File: src/rtl/master_seq_pkg.sv
// master_seq_pkg: shared FSM state type and default parameter values for master_sequencer.
//   Contents: state_t (IDLE, START, WAIT, CHECK, DONE) and DEF_* parameter defaults.
package master_seq_pkg;
   typedef enum logic [2:0] {IDLE, START, WAIT, CHECK, DONE} state_t;
   localparam int DEF_NUM_SLAVES = 30;
   localparam int DEF_NUM_SECTS  = 16;
   localparam int DEF_RES_W      = 9;
   localparam int DEF_CORNER_W   = 36;
   localparam int DEF_TIMEOUT    = 1024;
endpackage

File: src/rtl/master_sequencer_sect_counter.sv
// sect_counter: section number up-counter with synchronous clear/enable and terminal-count flag.
//   clk, rst : clock and synchronous active-high reset
//   clr      : force count to 0 (wins over en)
//   en       : increment count
//   q        : current section number
//   tc       : high when q == NUM_SECTS-1
module sect_counter import master_seq_pkg::*; #(
   parameter int NUM_SECTS = DEF_NUM_SECTS,
   parameter int SECT_W    = $clog2(NUM_SECTS)
) (
   input  logic              clk,
   input  logic              rst,
   input  logic              clr,
   input  logic              en,
   output logic [SECT_W-1:0] q,
   output logic              tc
);
   assign tc = q == SECT_W'(NUM_SECTS - 1);
   always_ff @(posedge clk) begin
      if (rst || clr) q <= '0;
      else if (en) q <= q + 1'b1;
   end
endmodule

File: src/rtl/master_sequencer.sv
// master_sequencer: walks one rasterisation job through every section of a frame.
//   clk, rst        : clock, synchronous active-high reset
//   res, corner     : job data, latched into res_q/corner_q on accept
//   new_input       : job request, accepted only in IDLE without abort
//   abort           : cancel current frame, returns to IDLE
//   slave_mask      : participating slaves, latched on accept
//   ready           : per-slave section-done flags
//   start           : one-cycle pulse at the beginning of each section
//   sectnum         : current section number
//   busy            : high in every state except IDLE
//   frame_done      : one-cycle pulse after the last section
//   timeout_err     : sticky watchdog flag, cleared on accept
//   input_dropped   : registered pulse for a request that could not be accepted
module master_sequencer import master_seq_pkg::*; #(
   parameter  int NUM_SLAVES = DEF_NUM_SLAVES,
   parameter  int NUM_SECTS  = DEF_NUM_SECTS,
   parameter  int RES_W      = DEF_RES_W,
   parameter  int CORNER_W   = DEF_CORNER_W,
   parameter  int TIMEOUT    = DEF_TIMEOUT,
   localparam int SECT_W     = $clog2(NUM_SECTS)
) (
   input  logic                  clk,
   input  logic                  rst,
   input  logic [RES_W-1:0]      res,
   input  logic [CORNER_W-1:0]   corner,
   input  logic                  new_input,
   input  logic                  abort,
   input  logic [NUM_SLAVES-1:0] slave_mask,
   input  logic [NUM_SLAVES-1:0] ready,
   output logic                  start,
   output logic [SECT_W-1:0]     sectnum,
   output logic [RES_W-1:0]      res_q,
   output logic [CORNER_W-1:0]   corner_q,
   output logic                  busy,
   output logic                  frame_done,
   output logic                  timeout_err,
   output logic                  input_dropped
);
   // Wide enough to hold TIMEOUT; saturates so a disabled watchdog never wraps into the guard value.
   localparam int WD_W = $clog2(TIMEOUT + 2);
   state_t                  state, state_n;
   logic [NUM_SLAVES-1:0]   mask_q;
   logic [WD_W-1:0]         wd;
   logic                    accept, cnt_clr, cnt_en, tc, guard, hit, expire, fire;
   // wd == 0 marks the first WAIT cycle, where stale ready flags are ignored.
   assign guard  = wd == '0;
   assign hit    = !guard && &(ready | ~mask_q);
   assign expire = TIMEOUT != 0 && wd == WD_W'(TIMEOUT);
   assign start      = state == START;
   assign busy       = state != IDLE;
   assign frame_done = state == DONE;
   sect_counter #(.NUM_SECTS(NUM_SECTS), .SECT_W(SECT_W)) u_sect (
      .clk(clk), .rst(rst), .clr(cnt_clr), .en(cnt_en), .q(sectnum), .tc(tc)
   );
   always_ff @(posedge clk) begin
      if (rst) state <= IDLE;
      else state <= state_n;
   end
   always_comb begin
      state_n = state;
      accept  = 1'b0;
      cnt_clr = 1'b0;
      cnt_en  = 1'b0;
      fire    = 1'b0;
      if (state != IDLE && abort) begin
         state_n = IDLE;
         cnt_clr = 1'b1;
      end else begin
         case (state)
            IDLE: if (new_input && !abort) begin
               accept  = 1'b1;
               cnt_clr = 1'b1;
               state_n = START;
            end
            START: state_n = WAIT;
            WAIT: begin
               state_n = hit ? CHECK : expire ? IDLE : WAIT;
               fire    = !hit && expire;
            end
            CHECK: begin
               state_n = tc ? DONE : START;
               cnt_clr = tc;
               cnt_en  = !tc;
            end
            DONE: state_n = IDLE;
            default: state_n = IDLE;
         endcase
      end
   end
   always_ff @(posedge clk) begin
      if (rst) begin
         res_q         <= '0;
         corner_q      <= '0;
         mask_q        <= '0;
         wd            <= '0;
         timeout_err   <= 1'b0;
         input_dropped <= 1'b0;
      end else begin
         input_dropped <= new_input && (state != IDLE || abort);
         wd            <= state != WAIT ? '0 : &wd ? wd : wd + 1'b1;
         if (accept) begin
            res_q       <= res;
            corner_q    <= corner;
            mask_q      <= slave_mask;
            timeout_err <= 1'b0;
         end else if (fire) begin
            timeout_err <= 1'b1;
         end
      end
   end
endmodule

File: config.mk
export PLATFORM = asap7
export DESIGN_NAME = master_sequencer
export DESIGN_NICKNAME = d
export VERILOG_FILES = /design/src/rtl/master_seq_pkg.sv /design/src/rtl/master_sequencer_sect_counter.sv /design/src/rtl/master_sequencer.sv
export SDC_FILE = /design/constraint.sdc
export NUM_CORES = 1
export LEC_CHECK = 0
export ABC_AREA = 1
export BUFFER_PORTS_ARGS = -buffer_cell BUFx4_ASAP7_75t_R
export CORE_UTILIZATION = 52
export CORNER = TC
export DETAILED_ROUTE_END_ITERATION = 8
export PLACE_DENSITY = 0.91
export SLEW_MARGIN = 5
export SYNTH_ARGS = -nofsm -noshare
export SYNTH_HDL_FRONTEND = slang
export SYNTH_HIERARCHICAL = 1
export SYNTH_MINIMUM_KEEP_SIZE = 0
export SYNTH_SLANG_ARGS = --single-unit
File: constraint.sdc
# times in ps, capacitances in fF
create_clock -name clk -period 410 [get_ports clk]
set_input_delay 82 -clock clk [delete_from_list [all_inputs] [get_ports clk]]
set_output_delay 82 -clock clk [all_outputs]
set_load 1 [all_outputs]
==> summary.txt, run 1 <==
Run status
  – Status: finished clean

Timing
  – Period minus WS final: 299 ps
  – Slew Viols, Final: 0
  – Fin Hold WS: 42.2 ps
  – Sum Neg Setup Slack: 0 ps
  – Relative slew slack: 0.653
  – Period utilisation layout: 0.730
  – Worst-margin pin slew: 111 ps
  – Final-report hold violation count: 0
  – RSZ-0062 raised after global routing: no
  – Clk_skew: 4.30 ps
  – Number of setup violations in the final report: 0
  – Fmax: 3340 MHz

Setup path
  – WP data arrival: 217 ps
  – Critical path's largest stage delay: 69 ps
  – CP cell instances: INVx1, AND3x1, BUFx4
  – Slowest stage cell, crit path: DFFHQNx1
  – Crit path buffers/inverters: 2
  – CP required: 328 ps
  – Crit Path Category: flip-flop to output pin
  – Critical-path maximum fanout: 5
  – Worst setup SP type: flip-flop
  – CP top delay family: flip-flops
  – Crit. End Element: output pin

Floorplan
  – Die H: 13.0 µm
  – Initial Util: 0.534
  – Row cnt: 40
  – # IOs: 163
  – Die width: 13.0 µm
  – Die area: 170 µm²
  – Core box area: 118 µm²

CTS
  – Worst skew pair latency: 65 ps
  – H-tree levels: 3
  – CTS Buf Count: 9
  – CTS Sinks: 95
  – Clock buffer depth: 2
  – Cts repair resizes: 0
  – Clock Pin Slew Worst Setup and Hold Paths: 30 ps
  – Post-CTS Setup Bufs: 0
  – Hold-fix buffers, CTS: 0
  – CTS tree: done
  – Clk Tree Root Cell: BUFx4

Layout
  – Multi-input gate area: 30.2 µm²
  – Ratio of cells with drive above 1 in the final layout: 0.540
  – Fill count: 594
  – Nets@finish: 743
  – Fin util: 0.699
  – Area growth syn-to-layout: 30.7%
  – FF+latch area: 27.7 µm²
  – Final Non-Filler Cells: 719
  – # diodes: 0

Place
  – Detailed Place HPWL: 1050 µm
  – PortBufs: 162
  – RD Place Congestion: 0.540
  – Placed cells: 703

Drt
  – Via count: 4574
  – Wire length on M4: 110 µm
  – Number of iterations in the first detailed-routing pass: 3
  – DRC viols: 0
  – WL/cell: 1.84 µm
  – M3 WL: 619 µm
  – Vias/cell: 6.36
  – Initial drt markers: 148
  – Antenna viol nets, final: 0
  – Total wire length: 1320 µm
  – Wl on M2: 466 µm

Global route
  – Largest net degree at the start of global routing: 47
  – Number of global-route vias before repair: 4658
  – First-pass GRT wire length: 2100 µm
  – GRT overflow: 0
  – Global Route Usage Sum: 0.0973

Synth
  – Syn Area/Cell: 0.132 µm²
  – Syn Inst Count: 480
  – Top cell type's share of synthesized area: 0.438
  – Cell taking the most area after synthesis: DFFHQNx1
  – Yosys cell types: 33
  – Ys Warns: 33
  – Syn Nets: 589
  – Top cells by area, synth: DFFHQNx1, OA21x2, NAND2x1, NOR2x1, OA211x2
  – Seq cells post-synth: 95
  – Seq/Total Area, Yosys: 0.438
  – Netlist Area Pre-Place: 63.3 µm²

Power and ir drop
  – Combinational fraction of design power: 0.286
  – Internal power: 0.514 mW
  – Switching portion of total power: 0.276
  – Tot Pwr: 0.710 mW
  – Max rail drop VDD: 6270 µV
  – Clock Power Share: 0.243
  – Pwr dens: 8590 nW/µm²
  – Sequential share of power: 0.471
  – Lkg Pwr: 80.5 nW
  – Psw: 0.196 mW

Job
  – Max-Cap Viols: 0

Min path
  – HP Class: input port to flip-flop
==> cells in the mapped netlist <==
cell and number:
OR3x1 1, OA211x2 31, XOR2x2 5, NOR2x1 52, INVx1 62, AND2x2 5, NOR3x1 2, AND3x1 6
OA21x2 93, NAND2x1 53, AND4x1 3, NOR3x2 1, AOI21x1 15, OR4x1 1, AND3x4 1, BUFx3 12
OR2x2 1, BUFx2 11, INVx2 4, OAI21x1 3, INVx5 1, AND2x4 1, NAND2x2 3, NAND3x2 2
AO21x1 1, BUFx4f 2, OR2x4 1, INVx3 3, XNOR2x2 2, DFFHQNx1 95, AND3x2 1, NOR2x2 5
OAI22x1 1
==> worst reg2reg max path, stage by stage, from the launching register on <==
cell and delay (ps):
DFFHQNx1 70, AND3x4 42, INVx3 13, NOR2x2 15, INVx3 42, BUFx3 57, NAND2x1 12, OA211x2 35
==> power groups by stage <==
| stage | Sequential [mW] | Clock, mW | Combinational, mW |
|---|---|---|---|
| 6_report | 0.335 | 0.173 | 0.203 |
| 5_1_grt | 0.336 | 0.182 | 0.212 |
| 3_5_place_dp | 0.347 | 0 | 0.203 |
| 3_3_place_gp | 0.346 | 0 | 0.200 |
| 4_1_cts | 0.335 | 0.174 | 0.204 |
| 2_1_floorplan | 0.345 | 0 | 0.136 |
==> path summary, 6_finish.rpt <==
kind	slack (ps)	cells past startpoint	start	endpoint
max	111	3	state[0]	start
min	42	2	corner[13]	corner_q[13]
max reg2reg	120	7	state[1]	mask_q[1]
min reg2reg	53	1	timeout_err	timeout_err
==> cells in the final DEF, fill, tap and decap left out, drive strengths merged, types with 2 or more instances in the layout <==
cell type	count
BUF	181
DFFHQN	95
OA21	93
INV	73
NOR2	57
NAND2	56
OA211	31
AOI21	15
AND3	8
AND2	6
XOR2	5
AND4	3
OAI21	3
NOR3	3
NAND3	2
XNOR2	2
OR2	2
==> layout make-up <==
type,instances,area share
Sequential cell,95,0.335
Clock buffer,13,0.0201
Tap cell,80,0.0282
Inverter,70,0.0397
Clock inverter,3,0.00317
Multi-Input combinational cell,290,0.365
Timing Repair Buffer,168,0.208
==> per-stage QoR <==
stage               worst slack [ps]  area (µm²)
floorplan                        105        63.3
global placement                 102        80.8
detailed placement              98.9        80.8
CTS                              109        82.7
global route                     102        82.7
finish                           111        82.7
==> sequential cells by signal, indices dropped and copies added, names as in the netlist <==
| name | cells |
|---|---|
| corner_q | 36 |
| wd | 11 |
| state | 3 |
| mask_q | 30 |
| res_q | 9 |
| u_sect/q | 4 |
| timeout_err | 1 |
| input_dropped | 1 |
==> logic make-up after synthesis <==
family | synth area share
compound gates | 0.244
simple gates | 0.216
flops | 0.438
buf+inv | 0.0846
xor+xnor | 0.0177
==> per-layer routing <==
layer  global-route usage  vias up  part of all wire
M1                      -     1851                 -
M4                 0.0285      127             0.083
M6                      0        0                 0
M5                 0.0586        2             0.096
M2                  0.201     2327              0.35
M7                      0        -                 0
M3                  0.192      267              0.47
Power figures use the tool's default switching activity.
==> run 2, diff against run 1 <==
- clock period: 410 -> 300 ps (I/O delays scaled with it)
==> run 2 against run 1 <==
Compared with the run above: sequential power up 37%; largest cell class unchanged; clock power is 62% higher; total power rose by 43%; critical path type unchanged; combinational power increased by 38%; design area increased by 1.1%; clock skew grew 0.067 ps.
==> summary.txt, run 2 (synthesized netlist as in run 1, its figures left out) <==
Floorplan
  – Die area: 170 µm²
  – Die H: 13.0 µm
  – # IOs: 163
  – Initial Util: 0.534
  – Core box area: 118 µm²
  – Row cnt: 40
  – Die width: 13.0 µm

Global route
  – Number of global-route vias before repair: 4639
  – Largest net degree at the start of global routing: 46
  – GRT overflow: 0
  – First-pass GRT wire length: 2110 µm
  – Global Route Usage Sum: 0.0970

Layout
  – # diodes: 0
  – Area growth syn-to-layout: 32.1%
  – Most frequent cells in the layout: BUFx4, DFFHQNx1, OA21x2
  – Biggest regs: corner_q: 36 flops, mask_q: 30 flops, wd: 11 flops
  – Biggest register: corner_q
  – Nets@finish: 745
  – Most common cell after layout, fill and taps aside: BUFx4
  – Fin util: 0.706
  – Fill count: 603
  – Final Non-Filler Cells: 721
  – FF+latch area: 27.7 µm²
  – Ratio of cells with drive above 1 in the final layout: 0.541
  – Design area: 83.6 µm²
  – Largest register FFs: 36
  – Multi-input gate area: 30.2 µm²

Drt
  – Vias/cell: 6.50
  – Number of iterations in the first detailed-routing pass: 3
  – Initial drt markers: 91
  – Antenna viol nets, final: 0
  – WL/cell: 1.85 µm
  – Total wire length: 1330 µm
  – Wire length on M4: 128 µm
  – Wl on M2: 463 µm
  – DRC viols: 0
  – Via count: 4687
  – M3 WL: 633 µm

CTS
  – Cts repair resizes: 0
  – Worst skew pair latency: 64 ps
  – CTS tree: done
  – H-tree levels: 3
  – Clock Pin Slew Worst Setup and Hold Paths: 28 ps
  – Post-CTS Setup Bufs: 0
  – CTS Buf Count: 9
  – Hold-fix buffers, CTS: 0
  – Clk Tree Root Cell: BUFx4
  – CTS Sinks: 95
  – Clock buffer depth: 2

Setup path
  – Critical path's largest stage delay: 70 ps
  – Slowest stage cell, crit path: DFFHQNx1
  – CP cell instances: INVx1, AND3x1, BUFx4
  – Worst setup SP type: flip-flop
  – WP data arrival: 218 ps
  – Crit Path Category: flip-flop to output pin
  – Reg-to-reg startpoint: state[1]
  – Worst Setup SP: state[0]
  – Critical-path maximum fanout: 5
  – Crit. End Element: output pin
  – R2R depth: 7
  – CP required: 240 ps

Power and ir drop
  – Lkg Pwr: 82.1 nW
  – Tot Pwr: 1.02 mW
  – Pwr dens: 12200 nW/µm²
  – Max rail drop VDD: 8090 µV

Timing
  – Number of setup violations in the final report: 0
  – Relative slew slack: 0.765
  – Worst-margin pin slew: 75.3 ps
  – Period minus WS final: 278 ps
  – Fmax: 3600 MHz
  – RSZ-0062 raised after global routing: no
  – Clk_skew: 4.37 ps
  – Sum Neg Setup Slack: 0 ps
  – Period utilisation layout: 0.926
  – Final-report hold violation count: 0
  – Slew Viols, Final: 0

Place
  – Placed cells: 705
  – RD Place Congestion: 0.543
  – PortBufs: 162
  – Cell area after placement: 81.1 µm²
  – Detailed Place HPWL: 1050 µm

Min path
  – Hold path start: corner[16]
  – HP Class: input port to flip-flop
  – Hold depth: 2

Run status
  – Status: finished clean

Job
  – Max-Cap Viols: 0
run 2: changes by cell type in the layout (fill, tap and decap cells not counted), sizes merged:
cell / before / now
INV: 73 / 71
BUF: 181 / 185
run 2: path summary, 6_finish.rpt:
| path | slack [ps] | to |
|---|---|---|
| worst max-delay path | 22 | start |
| worst min-delay path | 22 | corner_q[16] |
| worst max register to register | 31 | mask_q[6] |
| worst min register to register | 56 | wd[9] |
run 2: per-layer routing:
metal,track usage,share of wire,vias up
M7,0,0,-
M6,0,0,0
M5,0.0504,0.080,0
M4,0.0323,0.096,121
M3,0.192,0.47,311
M2,0.202,0.35,2400
M1,-,-,1855
run 2: area by class of cell:
cell class                 count  share of cell area
tap                           80              0.0279
inverter                      70              0.0393
timing repair buffer         170               0.210
clock buffer                  15              0.0281
multi-input combinational    290               0.362
sequential                    95               0.331
clock inverter                 1             0.00122
run 2: metrics by stage:
stage / hold slack [ps] / setup WS, ps
after global placement: 56.0 / 35.0
after floorplan: 51.5 / 2.15
after global routing: 15.2 / 14.5
after detailed placement: 56.5 / 28.5
after CTS: 20.4 / 22.1
final: 21.9 / 22.1
run 2: worst max-delay path, delay by kind of cell, from the launching register on:
kind                   cells  cell delay, ps
flip-flops                 1              70
AND/OR/NAND/NOR            1              33
buffers and inverters      2              50
run 2: where the power goes:
| group | internal [mW] | switching (mW) |
|---|---|---|
| registers | 0.436 | 0.0221 |
| clock network | 0.154 | 0.126 |
| logic | 0.161 | 0.119 |
==> run 3, diff against run 2 <==
- ABC_AREA: 1 -> default
- CORE_UTILIZATION: 52 -> 28
- PLACE_DENSITY: 0.91 -> 0.6
- clock period: 300 -> 290 ps (I/O delays scaled with it)
==> run 3 against run 2 <==
Compared with the run above: final cell count decreased by 1.4%; synthesized cell count decreased by 8.8%; design area decreased by 3.9%; total power decreased by 19%; via count decreased by 3.9%; first-iteration DRC count increased by 7.7%; combinational power decreased by 46%; register-to-register slack got worse by 14 ps; critical path type unchanged; highest routed layer unchanged.
==> summary.txt, run 3 <==
Timing
  – Final-report hold violation count: 0
  – Period minus WS final: 276 ps
  – Fmax: 3630 MHz
  – Slew Viols, Final: 0
  – Number of setup violations in the final report: 0
  – Clk_skew: 4.44 ps
  – Sum Neg Setup Slack: 0 ps
  – Worst-margin pin slew: 102 ps
  – Period utilisation layout: 0.950
  – Relative slew slack: 0.681
  – RSZ-0062 raised after global routing: no

Global route
  – Global Route Usage Sum: 0.0637
  – Largest net degree at the start of global routing: 48
  – GRT overflow: 0
  – First-pass GRT wire length: 2300 µm
  – Number of global-route vias before repair: 4578

Floorplan
  – # IOs: 163
  – Die area: 275 µm²
  – Row cnt: 53
  – Core box area: 208 µm²
  – Initial Util: 0.287
  – Die H: 16.6 µm
  – Die width: 16.6 µm

Drt
  – WL/cell: 1.99 µm
  – Via count: 4505
  – Total wire length: 1410 µm
  – Vias/cell: 6.34
  – Number of iterations in the first detailed-routing pass: 4
  – Wire length on M4: 139 µm
  – M3 WL: 610 µm
  – DRC viols: 0
  – Top routing layer used: M5
  – Initial drt markers: 98
  – Wl on M2: 586 µm
  – Antenna viol nets, final: 0

Layout
  – Largest register FFs: 36
  – # diodes: 0
  – Biggest regs: corner_q: 36 flops, mask_q: 30 flops, wd: 11 flops
  – Area growth syn-to-layout: 34.6%
  – Biggest register: corner_q
  – Most common cell after layout, fill and taps aside: BUFx4
  – Nets@finish: 709
  – Most frequent cells in the layout: BUFx4, DFFHQNx1, OA211x2
  – Ratio of cells with drive above 1 in the final layout: 0.593

Synth
  – Seq cells post-synth: 95
  – Most common cell in the netlist: DFFHQNx1
  – Top cell type's share of synthesized area: 0.464
  – Netlist Area Pre-Place: 59.6 µm²
  – Ys flop type: DFFHQNx1
  – Yosys cell types: 30
  – Top cells by area, synth: DFFHQNx1, OA211x2, OR2x2, INVx1, NAND2x1
  – Ys Warns: 33
  – Cell taking the most area after synthesis: DFFHQNx1
  – Syn Nets: 547
  – Syn Inst Count: 438
  – Commonest cells post-synth: DFFHQNx1, OA211x2, INVx1
  – Syn Area/Cell: 0.136 µm²
  – Seq/Total Area, Yosys: 0.464
  – Ys async rst share: 0

CTS
  – Clock Pin Slew Worst Setup and Hold Paths: 28 ps
  – Worst skew pair latency: 67 ps
  – Clock buffer depth: 2
  – CTS Buf Count: 9
  – H-tree levels: 3
  – CTS tree: done
  – CTS Sinks: 95
  – Clk Tree Root Cell: BUFx4
  – Hold-fix buffers, CTS: 0

Power and ir drop
  – Tot Pwr: 0.821 mW
  – Pwr dens: 10200 nW/µm²
  – Lkg Pwr: 79.0 nW
  – Max rail drop VDD: 2430 µV

Setup path
  – R2R depth: 7
  – WP data arrival: 218 ps
  – Worst setup SP type: flip-flop
  – Crit. End Element: output pin
  – Crit Path Category: flip-flop to output pin
  – Critical-path maximum fanout: 6
  – Reg-to-reg startpoint: u_sect/q[1]
  – Worst reg2reg setup slack: 16 ps
  – Reg2reg end: u_sect/q[3]
  – CP required: 232 ps

Min path
  – Hold Path End: timeout_err
  – Hold path start: rst
  – Hold depth: 3
  – HP Class: input port to flip-flop

Place
  – Detailed Place HPWL: 1070 µm
  – RD Place Congestion: 0.550
  – PortBufs: 162

Job
  – Max-Cap Viols: 0

Run status
  – Status: finished clean
run 3: routing by layer:
metal / GRT usage / vias up
M1: - / 1824
M2: 0.145 / 2315
M3: 0.114 / 279
M4: 0.0302 / 87
M5: 0.0248 / 0
M6: 0 / 0
M7: 0 / -
run 3: through the flow:
| step | std cells | util | area, µm² | setup WS [ps] | hold slack [ps] |
|---|---|---|---|---|---|
| 6_report | 711 | 0.386 | 80.3 | 14.5 | 26.1 |
| 2_1_floorplan | 438 | - | 59.6 | 28.5 | 57.9 |
| 3_5_place_dp | 692 | 0.375 | 78.0 | 17.9 | 61.5 |
| 4_1_cts | 711 | 0.386 | 80.3 | 2.88 | 23.8 |
| 5_1_grt | 711 | 0.386 | 80.3 | 4.87 | 20.1 |
| 3_3_place_gp | 692 | 0.375 | 78.0 | 22.6 | 61.3 |
run 3: cells by family after synthesis:
group	share of synthesized area
xor+xnor	0.00538
flops	0.464
compound gates	0.230
buf+inv	0.0907
simple gates	0.210
run 3: worst max-delay path: stages (launching register included):
cell      delay (ps)
DFFHQNx1          58
BUFx3             24
INVx2             14
AND3x4            31
BUFx4             24
run 3: worst max path at each step:
stage                            from  cells past startpoint          end
after floorplan           u_sect/q[0]                      7  u_sect/q[3]
after global placement    u_sect/q[1]                      7  u_sect/q[3]
after detailed placement  u_sect/q[1]                      7  u_sect/q[3]
after CTS                    state[0]                      5        start
after global routing         state[0]                      4        start
final                        state[0]                      4        start
run 3: what timing repair did:
| item | in CTS | in global routing |
|---|---|---|
| gates resized for setup | 3 | 1 |
| setup buffers | 3 | 1 |
| endpoints found under the setup margin | 2 | 2 |
| gates cloned | 0 | 0 |
run 3: cell type report:
| cell class | count | area (µm²) |
|---|---|---|
| tap | 106 | 3.09 |
| fill | 974 | 128 |
| inverter | 65 | 2.89 |
| clock buffer | 13 | 1.62 |
| timing repair buffer | 178 | 18.1 |
| sequential | 95 | 27.7 |
| clock inverter | 3 | 0.277 |
| multi-input combinational | 251 | 26.7 |
run 3: power breakdown:
part | switching (mW) | internal, mW
logic | 0.0533 | 0.0984
registers | 0.00984 | 0.413
clock network | 0.137 | 0.109
